<file path="src/rtl/midi_if.sv">
// MIDI synth board-boundary signals: serial MIDI input and square-wave audio output.
interface midi_if;
   logic uart_rx;
   logic audio_pwm;

   modport master (output uart_rx, input audio_pwm);
   modport slave  (input uart_rx, output audio_pwm);
endinterface

</file>
<file path="src/rtl/midi_top.sv">
// Monophonic MIDI-to-square-wave synthesizer: UART RX, Note On/Off parser, pitch table, tone generator.
// Optional macro MIDI_RUNNING_STATUS_EN keeps the stored status after a completed message.
module midi_top #(
   parameter int CLOCK_FREQ = 100_000_000,
   parameter int BAUD_RATE  = 9600
) (
   input logic clk,
   input logic reset,
   midi_if.slave midi
);
   localparam int CLKS_PER_BIT = CLOCK_FREQ / BAUD_RATE;
   localparam int HALF_BIT     = CLKS_PER_BIT / 2;
   localparam int CNT_W        = $clog2(CLKS_PER_BIT + 1);

   localparam logic [2:0] S_IDLE      = 3'd0;
   localparam logic [2:0] S_START     = 3'd1;
   localparam logic [2:0] S_DATA      = 3'd2;
   localparam logic [2:0] S_STOP      = 3'd3;
   localparam logic [2:0] S_WAIT_HIGH = 3'd4;

   function automatic logic [22:0] half_of(input real freq);
      real h;
      h = real'(CLOCK_FREQ) / (2.0 * freq);
      return 23'($rtoi(h + 0.5));
   endfunction

   // Lowest octave (MIDI notes 0..11); higher octaves are right shifts of these.
   localparam logic [22:0] HALF0  = half_of(8.175798915643707);
   localparam logic [22:0] HALF1  = half_of(8.661957218027252);
   localparam logic [22:0] HALF2  = half_of(9.177023997418988);
   localparam logic [22:0] HALF3  = half_of(9.722718241315029);
   localparam logic [22:0] HALF4  = half_of(10.300861153527183);
   localparam logic [22:0] HALF5  = half_of(10.913382232281373);
   localparam logic [22:0] HALF6  = half_of(11.562325709738575);
   localparam logic [22:0] HALF7  = half_of(12.249857374429663);
   localparam logic [22:0] HALF8  = half_of(12.978271799373287);
   localparam logic [22:0] HALF9  = half_of(13.75);
   localparam logic [22:0] HALF10 = half_of(14.567617547440307);
   localparam logic [22:0] HALF11 = half_of(15.433853164253883);

   logic             rx_meta, rx_sync;
   logic [2:0]       rx_state;
   logic [CNT_W-1:0] bit_cnt;
   logic [2:0]       bit_idx;
   logic [7:0]       shift_reg;
   logic             byte_vld;

   // Sync stage: reset to idle-high so reset never looks like a start bit.
   always_ff @(posedge clk) begin
      if (reset) begin
         rx_meta <= 1'b1;
         rx_sync <= 1'b1;
      end else begin
         rx_meta <= midi.uart_rx;
         rx_sync <= rx_meta;
      end
   end

   // Receiver stage
   always_ff @(posedge clk) begin
      if (reset) begin
         rx_state <= S_IDLE;
         bit_cnt  <= '0;
         bit_idx  <= '0;
         byte_vld <= 1'b0;
      end else begin
         byte_vld <= 1'b0;
         case (rx_state)
            S_IDLE: begin
               bit_cnt <= '0;
               if (!rx_sync) rx_state <= S_START;
            end
            S_START: begin
               if (bit_cnt == CNT_W'(HALF_BIT - 1)) begin
                  bit_cnt  <= '0;
                  bit_idx  <= '0;
                  rx_state <= rx_sync ? S_IDLE : S_DATA;
               end else begin
                  bit_cnt <= bit_cnt + 1'b1;
               end
            end
            S_DATA: begin
               if (bit_cnt == CNT_W'(CLKS_PER_BIT - 1)) begin
                  bit_cnt   <= '0;
                  shift_reg <= {rx_sync, shift_reg[7:1]};
                  if (bit_idx == 3'd7) rx_state <= S_STOP;
                  else                 bit_idx  <= bit_idx + 1'b1;
               end else begin
                  bit_cnt <= bit_cnt + 1'b1;
               end
            end
            S_STOP: begin
               if (bit_cnt == CNT_W'(CLKS_PER_BIT - 1)) begin
                  bit_cnt <= '0;
                  if (rx_sync) begin
                     byte_vld <= 1'b1;
                     rx_state <= S_IDLE;
                  end else begin
                     rx_state <= S_WAIT_HIGH;
                  end
               end else begin
                  bit_cnt <= bit_cnt + 1'b1;
               end
            end
            S_WAIT_HIGH: if (rx_sync) rx_state <= S_IDLE;
            default:     rx_state <= S_IDLE;
         endcase
      end
   end

   logic       status_vld, status_on, data_idx;
   logic [6:0] note_byte, cur_note;
   logic       gate, note_start;

   // Parser and note stage
   always_ff @(posedge clk) begin
      if (reset) begin
         status_vld <= 1'b0;
         status_on  <= 1'b0;
         data_idx   <= 1'b0;
         cur_note   <= '0;
         gate       <= 1'b0;
         note_start <= 1'b0;
      end else begin
         note_start <= 1'b0;
         if (byte_vld) begin
            if (shift_reg[7]) begin
               status_vld <= (shift_reg[7:5] == 3'b100);
               status_on  <= shift_reg[4];
               data_idx   <= 1'b0;
            end else if (status_vld) begin
               if (!data_idx) begin
                  note_byte <= shift_reg[6:0];
                  data_idx  <= 1'b1;
               end else begin
                  data_idx <= 1'b0;
`ifndef MIDI_RUNNING_STATUS_EN
                  status_vld <= 1'b0;
`endif
                  if (status_on && shift_reg[6:0] != 7'd0) begin
                     cur_note   <= note_byte;
                     gate       <= 1'b1;
                     note_start <= 1'b1;
                  end else if (note_byte == cur_note) begin
                     gate <= 1'b0;
                  end
               end
            end
         end
      end
   end

   logic [3:0]  note_mod, note_oct;
   logic [22:0] half_base, half_period, tone_cnt;

   always_comb begin
      note_mod  = 4'(cur_note % 7'd12);
      note_oct  = 4'(cur_note / 7'd12);
      half_base = HALF0;
      case (note_mod)
         4'd1:    half_base = HALF1;
         4'd2:    half_base = HALF2;
         4'd3:    half_base = HALF3;
         4'd4:    half_base = HALF4;
         4'd5:    half_base = HALF5;
         4'd6:    half_base = HALF6;
         4'd7:    half_base = HALF7;
         4'd8:    half_base = HALF8;
         4'd9:    half_base = HALF9;
         4'd10:   half_base = HALF10;
         4'd11:   half_base = HALF11;
         default: half_base = HALF0;
      endcase
      half_period = half_base >> note_oct;
   end

   // Tone stage: a (re)triggered note always starts with a fresh high half-period.
   always_ff @(posedge clk) begin
      if (reset) begin
         tone_cnt       <= '0;
         midi.audio_pwm <= 1'b0;
      end else if (note_start) begin
         tone_cnt       <= '0;
         midi.audio_pwm <= 1'b1;
      end else if (gate) begin
         if (tone_cnt == half_period - 23'd1) begin
            tone_cnt       <= '0;
            midi.audio_pwm <= ~midi.audio_pwm;
         end else begin
            tone_cnt <= tone_cnt + 1'b1;
         end
      end else begin
         tone_cnt       <= '0;
         midi.audio_pwm <= 1'b0;
      end
   end
endmodule

</file>
<file path="src/flat_wrapper.sv">
// flat-port wrapper written by rule: the top's interface ports become plain ports
module midi_top_flat 
#(
   parameter int CLOCK_FREQ = 100_000_000,
   parameter int BAUD_RATE  = 9600
)
  (clk, reset, midi_uart_rx, midi_audio_pwm);
  midi_if midi_i ();
  input logic clk;
  input logic reset;
  input wire logic [$bits(midi_i.uart_rx)-1:0] midi_uart_rx;
  output wire logic [$bits(midi_i.audio_pwm)-1:0] midi_audio_pwm;
  assign midi_i.uart_rx = midi_uart_rx;
  assign midi_audio_pwm = midi_i.audio_pwm;
  midi_top #(.CLOCK_FREQ(CLOCK_FREQ), .BAUD_RATE(BAUD_RATE)) u_core (.clk(clk), .reset(reset), .midi(midi_i));
endmodule
</file>
<file path="config.mk">
export PLATFORM = asap7
export DESIGN_NAME = midi_top_flat
export DESIGN_NICKNAME = d
export VERILOG_FILES = /design/src/rtl/midi_if.sv /design/src/rtl/midi_top.sv /design/src/flat_wrapper.sv
export SDC_FILE = /design/constraint.sdc
export NUM_CORES = 1
export LEC_CHECK = 0
export ABC_AREA = 0
export BUFFER_PORTS_ARGS = -buffer_cell BUFx4_ASAP7_75t_R
export CELL_PAD_IN_SITES_DETAIL_PLACEMENT = 1
export CELL_PAD_IN_SITES_GLOBAL_PLACEMENT = 1
export CORE_MARGIN = 1
export CORE_UTILIZATION = 40
export CORNER = BC
export CTS_CLUSTER_DIAMETER = 20
export DETAILED_ROUTE_END_ITERATION = 10
export GPL_TIMING_DRIVEN = 0
export PLACE_DENSITY = 0.75
export SKIP_CTS_REPAIR_TIMING = 1
export SLEW_MARGIN = 20
export SYNTH_ARGS = -nofsm -noshare
export SYNTH_HDL_FRONTEND = slang
export SYNTH_SLANG_ARGS = --single-unit
export TNS_END_PERCENT = 5
</file>
<file path="constraint.sdc">
# times in ps, capacitances in fF
create_clock -name clk -period 1280 [get_ports clk]
set_clock_uncertainty 10 [all_clocks]
set_input_delay 192 -clock clk [delete_from_list [all_inputs] [get_ports clk]]
set_output_delay 192 -clock clk [all_outputs]
set_load 3 [all_outputs]
</file>
After elaboration in Yosys (flattened, before gate mapping)
Memories as Yosys holds them, arrays and structs flattened.
Index checks and enable logic that the tools add are counted.
{ "totals": {"regBits": 74, "out_inout_bits": 1, "mem_bits_ro": 368, "n_memories": 1} }
{ "memory_table": {"columns": ["name", "words", "word_bits", "read_ports", "rd_ports_with_merged_regs", "write_ports", "line", "source"], "rows": [
  ["(name not given)", 16, 23, 1, 0, 0, "midi_top.sv:160", "case (note_mod)"]
]} }
{ "op_classes": {"eq_ne": 18, "add_sub_neg": 4, "div_mod_pow": 2, "bitwise": 9, "n_reduce_logical": 19, "n_shift": 1, "mux": 28} }
{ "ops": {"columns": ["operator", "n"], "rows": [
  ["case mux 14 bit (3 select lines)", 1],
  ["two-way mux 3 bit", 10],
  ["two-way mux 14 bit", 2],
  ["adder 23 x 1 -> 23 bit (second input constant)", 1],
  ["== test 23 bit", 1],
  ["right shift 23 x 4 -> 23 bit", 1],
  ["subtractor 23 x 1 -> 23 bit (second input constant)", 1],
  ["case mux 3 bit (5 select lines)", 1],
  ["AND reduction 5 bit", 3],
  ["adder 14 x 1 -> 14 bit (second input constant)", 1],
  ["== test 14 x 13 -> 1 bit (second input constant)", 1],
  ["== test 14 bit (second input constant)", 1],
  ["two-way mux 1 bit", 12],
  ["!= test 2 x 1 -> 1 bit (second input constant)", 5],
  ["== test 3 bit (second input constant)", 3],
  ["inverter 1 bit", 9],
  ["divider 7 x 4 -> 7 bit (second input constant)", 1],
  ["== test 7 bit", 1],
  ["remainder unit 7 x 4 -> 7 bit (second input constant)", 1],
  ["nonzero test 7 bit", 1],
  ["== test 3 x 2 -> 1 bit (second input constant)", 2],
  ["case mux 3 bit (2 select lines)", 1],
  ["AND reduction 6 bit", 1],
  ["nonzero test 2 bit", 3],
  ["15 further kinds", 17]
]} }

Logic depth before layout (Yosys ltp)
Gate-level depths: netlist of the first run.
An unclocked memory read counts as a cell.
{ "depth": {"ltp_word": 8, "ltp_mapped": 19, "depth_no_buf": 13} }

Worst setup path after synthesis of the first run
No wires, ideal clock.
{ "synth_path": {"kind": "register to register", "startpoint": "register u_core.cur_note[2]", "endpoint": "register u_core.tone_cnt[13]", "path_stages_with_launch": 18, "arrival_ps": 438.1, "path_slack_ps": 826.1, "setup_ps": 5.8, "required_time_ps": 1264.2, "cell_sequence": "DFFHQNx1 -> BUFx12f -> NAND2x1 -> AND4x2 -> NOR3x2 -> BUFx6f -> AO32x1 -> AO32x1 -> OR4x1 -> AO22x2 -> OA211x2 -> OR4x1 -> BUFx6f -> OR3x1 -> AO222x2 -> OR4x2 -> BUFx6f -> AND4x2"} }
{ "synth_via": {"elab_chain_cells": 6, "elab_cells_between_ends": 7} }
{ "synth_lines": {"columns": ["item", "line", "source"], "rows": [
  ["start: declaration", "midi_top.sv:112", "logic [6:0] note_byte, cur_note;"],
  ["start signal: assignment", "midi_top.sv:141", "cur_note <= note_byte;"],
  ["remainder unit 7 x 4 -> 7 bit", "midi_top.sv:157", "note_mod = 4'(cur_note % 7'd12);"],
  ["memory (16 x 23 bit)", null, null],
  ["right shift 23 x 4 -> 23 bit *", "midi_top.sv:174", "half_period = half_base >> note_oct;"],
  ["subtractor 23 x 1 -> 23 bit *", "midi_top.sv:186", "if (tone_cnt == half_period - 23'd1) begin"],
  ["== test 23 bit *", "midi_top.sv:186", null],
  ["OR reduction 4 bit (no line) *", null, null],
  ["end signal: assignment", "midi_top.sv:190", "tone_cnt <= tone_cnt + 1'b1;"],
  ["end: declaration", "midi_top.sv:154", "logic [22:0] half_base, half_period, tone_cnt;"]
]} }
Mark *: on every way between the ends. The rest lies on a longest branch, timed or not.
A chain may end at the register's enable or synchronous reset.

Worst setup path after layout of the first run
{ "layout_path": {"startpoint": "register u_core.cur_note[2]", "endpoint": "register u_core.tone_cnt[21]"} }
Same word-level chain as after synthesis.

==> results of run 1 <==
worst paths after layout:
| path | endpoint | slack (ps) | start | cells after the start |
|---|---|---|---|---|
| max | u_core.tone_cnt[21]$_SDFF_PP0_ | 782 | u_core.cur_note[2]$_SDFFE_PP0P_ | 16 |
| min | u_core.rx_sync$_SDFF_PP1_ | 20 | u_core.rx_meta$_SDFF_PP1_ | 1 |
| max reg2reg | u_core.tone_cnt[21]$_SDFF_PP0_ | 782 | u_core.cur_note[2]$_SDFFE_PP0P_ | 16 |
| min reg2reg | u_core.rx_sync$_SDFF_PP1_ | 20 | u_core.rx_meta$_SDFF_PP1_ | 1 |
report_power, final:
group | switching (mW) | internal [mW] | leakage [nW]
Combinational | 0.0103 | 0.0102 | 71.6
Clock | 0.0364 | 0.0412 | 2.00
Sequential | 0.00264 | 0.0896 | 11.7
layout make-up:
cell class / count / area [um^2] / share of cell area
buffer: 66 / 6.88 / 0.0621
clock buffer: 12 / 1.87 / 0.0168
clock inverter: 4 / 0.642 / 0.00579
inverter: 43 / 2.04 / 0.0184
multi-input combinational: 659 / 74.1 / 0.668
sequential: 74 / 21.6 / 0.195
tap: 118 / 3.44 / 0.0310
timing repair buffer: 3 / 0.306 / 0.00276
cells by family (layout without fill, tap and decap cells):
kind of cell           Yosys count  in the layout  synth area share
XOR/XNOR                        46             46            0.0711
flip-flops                      74             74             0.206
buffers and inverters          109            128            0.0853
AND/OR/NAND/NOR                365            365             0.341
AO/OA/AOI/OAI                  248            248             0.297
through the flow:
stage / util / cell area [um^2]
2_1_floorplan: - / 105
3_3_place_gp: 0.423 / 108
3_5_place_dp: 0.423 / 108
4_1_cts: 0.432 / 111
5_1_grt: 0.432 / 111
6_report: 0.432 / 111
placed cells by master (no fill, tap or decap), types with 5 or more instances in the layout:
master	instances
AND2x2_ASAP7_75t_R	48
AO221x1_ASAP7_75t_R	9
OAI21x1_ASAP7_75t_R	23
OA31x2_ASAP7_75t_R	8
AOI211x1_ASAP7_75t_R	5
OA211x2_ASAP7_75t_R	23
OR2x2_ASAP7_75t_R	16
AO32x1_ASAP7_75t_R	18
XNOR2x2_ASAP7_75t_R	17
OR4x1_ASAP7_75t_R	20
OR5x1_ASAP7_75t_R	10
AO22x1_ASAP7_75t_R	12
AND5x1_ASAP7_75t_R	6
AND4x2_ASAP7_75t_R	16
NAND2x1_ASAP7_75t_R	66
AOI21x1_ASAP7_75t_R	20
AND4x1_ASAP7_75t_R	16
AND3x1_ASAP7_75t_R	49
BUFx2_ASAP7_75t_R	37
BUFx4_ASAP7_75t_R	14
OR3x1_ASAP7_75t_R	50
BUFx6f_ASAP7_75t_R	18
NOR2x1_ASAP7_75t_R	23
OA21x2_ASAP7_75t_R	40
AOI221x1_ASAP7_75t_R	6
AO21x1_ASAP7_75t_R	50
NAND3x1_ASAP7_75t_R	9
NOR3x1_ASAP7_75t_R	11
OR3x2_ASAP7_75t_R	6
OAI22x1_ASAP7_75t_R	5
INVx1_ASAP7_75t_R	38
XOR2x2_ASAP7_75t_R	25
DFFHQNx1_ASAP7_75t_R	74
AND3x2_ASAP7_75t_R	10
critical path: stages, from the launching register on:
cell and delay (ps):
DFFHQNx1_ASAP7_75t_R 62, BUFx12f_ASAP7_75t_R 25, NAND2x1_ASAP7_75t_R 10, AND4x2_ASAP7_75t_R 33
NOR3x2_ASAP7_75t_R 13, NAND2x1_ASAP7_75t_R 38, BUFx2_ASAP7_75t_R 36, AO21x1_ASAP7_75t_R 16
AO33x2_ASAP7_75t_R 22, AO32x1_ASAP7_75t_R 28, OA222x2_ASAP7_75t_R 34, XOR2x2_ASAP7_75t_R 20
OR5x1_ASAP7_75t_R 28, OR5x1_ASAP7_75t_R 35, OR4x2_ASAP7_75t_R 41, BUFx6f_ASAP7_75t_R 19
AND3x2_ASAP7_75t_R 15
layer usage:
metal / GRT usage / vias to the layer above / routed length (um)
M1: - / 3161 / -
M2: 0.229 / 4652 / 1040
M3: 0.203 / 457 / 1310
M4: 0.0201 / 31 / 224
M5: 0.0124 / 0 / 32
M6: 0 / 0 / 0
M7: 0 / - / 0
==> impl_table.tex, run 1 <==
\begin{tabular}{lr}
\hline
Metric & Value \\
\hline
\multicolumn{2}{l}{\textbf{Logic synthesis}} \\
\quad Cell count after synthesis & 842 \\
\quad Seq/Total Area, Yosys & 0.206 \\
\quad Yosys top cell by area & DFFHQNx1\_ASAP7\_75t\_R \\
\quad Most repeated cell in the gate-level netlist after synthesis & DFFHQNx1\_ASAP7\_75t\_R \\
\quad Number of synthesis warnings & 1 \\
\quad Mean instance size in the synthesized netlist & 0.124 um\^{}2 \\
\quad Count of unique library cells instantiated by Yosys & 58 \\
\quad Cells taking the most area after synthesis & DFFHQNx1\_ASAP7\_75t\_R (21\%), NAND2x1\_ASAP7\_75t\_R (5.5\%), AO21x1\_ASAP7\_75t\_R (4.2\%) \\
\quad Dominant synthesized flop cell & DFFHQNx1\_ASAP7\_75t\_R \\
\quad Synthesized cell area & 105 um\^{}2 \\
\quad Share of Yosys cell area claimed by the top area cell type & 0.206 \\
\quad Cell types with the highest counts after synthesis & DFFHQNx1\_ASAP7\_75t\_R (74), NAND2x1\_ASAP7\_75t\_R (66), AO21x1\_ASAP7\_75t\_R (50), OR3x1\_ASAP7\_75t\_R (50), AND3x1\_ASAP7\_75t\_R (49) \\
\quad Net count after synthesis & 845 \\
\quad Synth async-reset ratio & 0 \\
\quad Yosys reg bits & 74 \\
\multicolumn{2}{l}{\textbf{Pwr}} \\
\quad Power consumption & 0.191 mW \\
\quad Standby leakage power & 85.4 nW \\
\quad Power per cell area & 1720 nW/um\^{}2 \\
\quad Worst VDD drop & 1.22 mV \\
\multicolumn{2}{l}{\textbf{Job}} \\
\quad Number of maximum-capacitance constraint violations & 0 \\
\multicolumn{2}{l}{\textbf{STA}} \\
\quad F\_max & 2010 MHz \\
\quad Setup slack after layout & 782 ps \\
\quad Hold WS & 19.8 ps \\
\quad Final number of setup-violating endpoints & 0 \\
\quad Worst-margin pin slew & 73.0 ps \\
\quad Final TNS setup & 0 ps \\
\quad Final period utilization & 0.389 \\
\quad Number of slew-limit violations in the final report & 0 \\
\quad Max-Slew Margin vs Limit & 0.772 \\
\quad Unrepaired setup endpoints after global routing & no \\
\quad Endpoints failing hold & 0 \\
\quad Post-route minimum period & 498 ps \\
\multicolumn{2}{l}{\textbf{Clock network}} \\
\quad CTS max path bufs & 2 \\
\quad Count of H-tree levels built during CTS & 3 \\
\quad Clock latency on the worst-skew pair & 51 ps \\
\quad Number of sinks handled by clock tree synthesis & 74 \\
\quad CTS Buf Count & 9 \\
\quad Root Buffer Master & BUFx4\_ASAP7\_75t\_R \\
\quad Clock Pin Slew Worst Setup and Hold Paths & 21 ps \\
\quad CTS tree & done \\
\multicolumn{2}{l}{\textbf{Placed design}} \\
\quad Post-Place Cells & 963 \\
\quad Port Buf Inserts & 3 \\
\quad Total half-perimeter wirelength after legalization and detailed placement & 1970 um \\
\quad GP Congestion & 0.665 \\
\quad DP Worst Slack & 790 ps \\
\multicolumn{2}{l}{\textbf{Die}} \\
\quad Starting utilization of the core area & 0.408 \\
\quad Die area & 330 um\^{}2 \\
\quad Die W & 18.2 um \\
\quad CORE AREA & 256 um\^{}2 \\
\quad Ports & 4 \\
\quad Die outline height & 18.2 um \\
\quad Floorplan row count & 59 \\
\multicolumn{2}{l}{\textbf{Detailed routing}} \\
\quad Average detailed-routed wire length per instance & 2.66 um \\
\quad DRC Markers & 0 \\
\quad Routed via count & 8,301 \\
\quad Remaining antenna violation count after routing & 0 \\
\quad Number of DRC markers after the initial detailed-route iteration & 233 \\
\quad Vias per std cell & 8.48 \\
\quad Length of the first detailed-routing pass in iterations & 4 \\
\quad Wire length reported by the detailed router & 2610 um \\
\multicolumn{2}{l}{\textbf{Setup path}} \\
\quad Maximum fanout count along the critical path & 10 \\
\quad Critical path class & reg2reg \\
\quad Arrival time of data at the critical path endpoint & 536 ps \\
\quad Crit start category & register \\
\quad Type of element capturing the critical path & register \\
\quad Data required time of the worst path & 1318 ps \\
\multicolumn{2}{l}{\textbf{Final layout}} \\
\quad Total number of nets in the final design & 859 \\
\quad Share of layout cells above drive strength 1 & 0.388 \\
\quad Area Growth Syn to Fin & 5.98\% \\
\quad Antenna cells & 0 \\
\quad Number of standard cells in the final layout excluding fillers & 979 \\
\quad Flip-flop count of the largest register, all copies and words added & 23 \\
\quad Filler cells & 1,639 \\
\multicolumn{2}{l}{\textbf{Global routing}} \\
\quad Final global-route overflow total & 0 \\
\quad Pin count of the biggest net entering global routing & 15 \\
\quad Vias in the first global route & 7,601 \\
\quad GRT Total Usage & 0.0962 \\
\quad Wire length of the first global-routing pass & 4050 um \\
\multicolumn{2}{l}{\textbf{Outcome}} \\
\quad Result of the run & complete, no violations \\
\multicolumn{2}{l}{\textbf{Hold path}} \\
\quad Classification of the worst-slack hold path & reg2reg \\
\hline
\end{tabular}
Power figures use the tool's default switching activity.
==> inputs of run 2 (changes only) <==
--- a/config.mk
+++ b/config.mk
@@ -5,7 +5,7 @@
 export SDC_FILE = /design/constraint.sdc
 export NUM_CORES = 1
 export LEC_CHECK = 0
-export ABC_AREA = 0
+export ABC_AREA = 1
 export BUFFER_PORTS_ARGS = -buffer_cell BUFx4_ASAP7_75t_R
 export CELL_PAD_IN_SITES_DETAIL_PLACEMENT = 1
 export CELL_PAD_IN_SITES_GLOBAL_PLACEMENT = 1
@@ -15,7 +15,7 @@
 export CTS_CLUSTER_DIAMETER = 20
 export DETAILED_ROUTE_END_ITERATION = 10
 export GPL_TIMING_DRIVEN = 0
-export PLACE_DENSITY = 0.75
+export PLACE_DENSITY = 0.76
 export SKIP_CTS_REPAIR_TIMING = 1
 export SLEW_MARGIN = 20
 export SYNTH_ARGS = -nofsm -noshare
==> constraint.sdc (replaced) <==
# times in ps, capacitances in fF
create_clock -name clk -period 510 [get_ports clk]
set_clock_uncertainty 10 [all_clocks]
set_input_delay 76.5 -clock clk [delete_from_list [all_inputs] [get_ports clk]]
set_output_delay 76.5 -clock clk [all_outputs]
set_load 3 [all_outputs]
==> run 2 against run 1 <==
  * Critical path depth rose by 9
  * Clock power rose by 96%
  * Critical path type unchanged
  * Via count fell by 9.7%
  * Non-clock buffer count rose by 16
  * Clock-buffer cell count fell by 3
  * Worst setup slack got worse by 760 ps
  * Area after synthesis fell by 2.7%
  * Power rose by 130%
  * Final area rose by 0.74%
  * Synthesized cell count rose by 5.8%
  * Combinational power rose to 3.1 times the previous value
  * Global-route usage fell by 1.5 points
==> impl_table.tex, run 2 <==
\begin{tabular}{lr}
\hline
Metric & Value \\
\hline
\multicolumn{2}{l}{\textbf{Detailed routing}} \\
\quad Wire length reported by the detailed router & 2140 um \\
\quad M2 wire length & 971 um \\
\quad Vias per std cell & 7.04 \\
\quad M4 Wirelength & 112 um \\
\quad Wire length on M3 & 1030 um \\
\quad DRC Markers & 0 \\
\quad Max Used Layer & M5 \\
\quad Remaining antenna violation count after routing & 0 \\
\quad Length of the first detailed-routing pass in iterations & 3 \\
\quad Number of DRC markers after the initial detailed-route iteration & 90 \\
\quad Average detailed-routed wire length per instance & 2.01 um \\
\quad Routed via count & 7,496 \\
\multicolumn{2}{l}{\textbf{Logic synthesis}} \\
\quad Dominant synthesized flop cell & DFFHQNx1\_ASAP7\_75t\_R \\
\quad Number of synthesis warnings & 1 \\
\quad Synthesized cell area & 102 um\^{}2 \\
\quad Yosys reg bits & 74 \\
\quad Count of unique library cells instantiated by Yosys & 35 \\
\quad Cell types with the highest counts after synthesis & INVx1\_ASAP7\_75t\_R (127), AOI21x1\_ASAP7\_75t\_R (100), OAI21x1\_ASAP7\_75t\_R (96), NAND2x1\_ASAP7\_75t\_R (85), NOR2x1\_ASAP7\_75t\_R (85) \\
\quad Share of Yosys cell area claimed by the top area cell type & 0.212 \\
\quad Yosys top cell by area & DFFHQNx1\_ASAP7\_75t\_R \\
\quad Cells taking the most area after synthesis & DFFHQNx1\_ASAP7\_75t\_R (21\%), AOI21x1\_ASAP7\_75t\_R (11\%), OAI21x1\_ASAP7\_75t\_R (11\%) \\
\quad Mean instance size in the synthesized netlist & 0.114 um\^{}2 \\
\quad Synth async-reset ratio & 0 \\
\quad Cell count after synthesis & 891 \\
\quad Net count after synthesis & 894 \\
\quad Most repeated cell in the gate-level netlist after synthesis & INVx1\_ASAP7\_75t\_R \\
\quad Seq/Total Area, Yosys & 0.212 \\
\multicolumn{2}{l}{\textbf{Global routing}} \\
\quad Wire length of the first global-routing pass & 3410 um \\
\quad Final global-route overflow total & 0 \\
\quad Vias in the first global route & 6,983 \\
\quad GRT Total Usage & 0.0810 \\
\quad Pin count of the biggest net entering global routing & 16 \\
\multicolumn{2}{l}{\textbf{STA}} \\
\quad Post-route minimum period & 492 ps \\
\quad Number of slew-limit violations in the final report & 0 \\
\quad Endpoints failing hold & 0 \\
\quad Worst-margin pin slew & 80.0 ps \\
\quad Final number of setup-violating endpoints & 0 \\
\quad Final TNS setup & 0 ps \\
\quad F\_max & 2030 MHz \\
\quad Final period utilization & 0.965 \\
\quad Setup slack after layout & 17.6 ps \\
\quad Hold WS & 23.3 ps \\
\quad Max-Slew Margin vs Limit & 0.750 \\
\multicolumn{2}{l}{\textbf{Setup path}} \\
\quad Launching instance or port of the critical path & u\_core.cur\_note[5]\$\_SDFFE\_PP0P\_ \\
\quad Maximum fanout count along the critical path & 10 \\
\quad Termination of the worst setup path & u\_core.tone\_cnt[4]\$\_SDFF\_PP0\_ \\
\quad Worst-case register-to-register setup slack & 18 ps \\
\quad Crit start category & register \\
\quad Dominant cell type by count on the critical path & NOR2x1\_ASAP7\_75t\_R \\
\quad CP peak stage delay & 41 ps \\
\quad Startpoint of the worst register-to-register path & u\_core.cur\_note[5]\$\_SDFFE\_PP0P\_ \\
\quad Arrival time of data at the critical path endpoint & 523 ps \\
\quad Destination of the worst register-to-register timing path & u\_core.tone\_cnt[4]\$\_SDFF\_PP0\_ \\
\quad Critical path class & reg2reg \\
\quad Slowest-stage cell, CP & DFFHQNx1\_ASAP7\_75t\_R \\
\quad Number of cell instances on the worst register-to-register path & 25 \\
\quad Worst Path Buf+Inv & 4 \\
\quad Category of cells accounting for the largest share of critical-path delay & simple AND/OR/NAND/NOR gates \\
\quad Number of logic stages on the critical path including buffering & 25 \\
\quad Data required time of the worst path & 541 ps \\
\quad Type of element capturing the critical path & register \\
\multicolumn{2}{l}{\textbf{Pwr}} \\
\quad P\_sw & 0.134 mW \\
\quad Worst VDD drop & 1.92 mV \\
\quad Share of total power in combinational logic & 0.144 \\
\quad Power share of the sequential group & 0.515 \\
\quad Part of the power in the clock network & 0.341 \\
\quad Power per cell area & 3990 nW/um\^{}2 \\
\quad Standby leakage power & 83.0 nW \\
\quad Cell internal pwr & 0.311 mW \\
\quad Proportion of total power due to net switching & 0.302 \\
\multicolumn{2}{l}{\textbf{Hold path}} \\
\quad Classification of the worst-slack hold path & reg2reg \\
\multicolumn{2}{l}{\textbf{Outcome}} \\
\quad Result of the run & complete, no violations \\
\multicolumn{2}{l}{\textbf{Final layout}} \\
\quad Storage cell area & 21.6 um\^{}2 \\
\quad Filler cells & 1,713 \\
\quad Leading cell type in the layout, fill and taps excluded & INVx1\_ASAP7\_75t\_R \\
\quad Total area of multi-input combinational cells & 70.5 um\^{}2 \\
\quad Post-Layout Inst Area & 112 um\^{}2 \\
\quad Share of layout cells above drive strength 1 & 0.247 \\
\quad Highest-count cells in the layout ignoring fill and taps & INVx1\_ASAP7\_75t\_R (124), AOI21x1\_ASAP7\_75t\_R (100), OAI21x1\_ASAP7\_75t\_R (96), NOR2x1\_ASAP7\_75t\_R (85), NAND2x1\_ASAP7\_75t\_R (83) \\
\quad Flip-flop count of the largest register, all copies and words added & 23 \\
\quad Antenna cells & 0 \\
\quad Number of standard cells in the final layout excluding fillers & 1,065 \\
\quad Area Growth Syn to Fin & 9.77\% \\
\quad Total number of nets in the final design & 947 \\
\multicolumn{2}{l}{\textbf{Placed design}} \\
\quad Post-Place Cells & 1,009 \\
\quad Port Buf Inserts & 2 \\
\quad GP Congestion & 0.584 \\
\quad Total half-perimeter wirelength after legalization and detailed placement & 1700 um \\
\quad Instance area at placement & 105 um\^{}2 \\
\quad DP Worst Slack & 0.941 ps \\
\multicolumn{2}{l}{\textbf{Die}} \\
\quad Floorplan row count & 58 \\
\quad Die outline height & 17.9 um \\
\quad CORE AREA & 249 um\^{}2 \\
\quad Ports & 4 \\
\quad Die area & 322 um\^{}2 \\
\quad Starting utilization of the core area & 0.409 \\
\quad Die W & 17.9 um \\
\multicolumn{2}{l}{\textbf{Clock network}} \\
\quad Count of H-tree levels built during CTS & 3 \\
\quad CTS tree & done \\
\quad Clock Pin Slew Worst Setup and Hold Paths & 26 ps \\
\quad Clock latency on the worst-skew pair & 52 ps \\
\quad Root Buffer Master & BUFx4\_ASAP7\_75t\_R \\
\quad Number of sinks handled by clock tree synthesis & 74 \\
\quad CTS Buf Count & 9 \\
\quad CTS max path bufs & 2 \\
\multicolumn{2}{l}{\textbf{Job}} \\
\quad Number of maximum-capacitance constraint violations & 0 \\
\hline
\end{tabular}
run 2: changes by cell type in the layout (fill, tap and decap cells not counted), moves of 17 or more:
cell	delta
AOI21x1_ASAP7_75t_R	+80
BUFx3_ASAP7_75t_R	+39
OA21x2_ASAP7_75t_R	-31
OR3x1_ASAP7_75t_R	-50
INVx1_ASAP7_75t_R	+86
AO32x1_ASAP7_75t_R	-17
OAI21x1_ASAP7_75t_R	+73
NOR2x1_ASAP7_75t_R	+62
OR4x1_ASAP7_75t_R	-19
NAND2x1_ASAP7_75t_R	+17
run 2: final cells by class:
type                    count  share of cell area
clock buffers               9             0.00822
repair buffers             42              0.0347
inverters                 131              0.0523
flip-flops and latches     74               0.193
plain buffers              43              0.0381
well taps                 116              0.0303
clock inverters             7              0.0123
multi-input cells         643               0.631
run 2: kinds of logic (layout without fill, tap and decap cells):
logic type,Yosys count,in the layout,share of synthesized area
buf+inv,174,232,0.0966
simple gates,328,328,0.318
flops,74,74,0.212
xor+xnor,37,37,0.0588
compound gates,278,278,0.314
run 2: how the worst min path moves through the flow:
stage | startpoint | end | slack (ps) | cells past startpoint
after floorplan | u_core.rx_meta$_SDFF_PP1_ | u_core.rx_sync$_SDFF_PP1_ | 20 | 1
after global placement | u_core.rx_meta$_SDFF_PP1_ | u_core.rx_sync$_SDFF_PP1_ | 23 | 1
after detailed placement | u_core.rx_meta$_SDFF_PP1_ | u_core.rx_sync$_SDFF_PP1_ | 23 | 1
after CTS | u_core.rx_meta$_SDFF_PP1_ | u_core.rx_sync$_SDFF_PP1_ | 22 | 1
after global routing | u_core.rx_meta$_SDFF_PP1_ | u_core.rx_sync$_SDFF_PP1_ | 24 | 1
final | u_core.rx_meta$_SDFF_PP1_ | u_core.rx_sync$_SDFF_PP1_ | 23 | 1
run 2: per-layer routing:
layer  up-vias  GRT usage
M1        3039          -
M2        4230      0.207
M3         207      0.160
M4          20     0.0133
M5           0     0.0124
M6           0          0
M7           -          0
run 2: power groups by stage:
stage                     clock network (mW)  logic [mW]  registers [mW]
after floorplan                            0      0.0574           0.238
after detailed placement                   0      0.0638           0.239
final                                  0.152      0.0640           0.229
after global placement                     0      0.0628           0.239
after CTS                              0.155      0.0641           0.229
after global routing                   0.161      0.0671           0.230
run 2: through the flow:
step	utilization	power, mW
3_3_place_gp	0.424	0.301
2_1_floorplan	-	0.296
5_1_grt	0.449	0.458
3_5_place_dp	0.424	0.302
6_report	0.449	0.445
4_1_cts	0.433	0.448
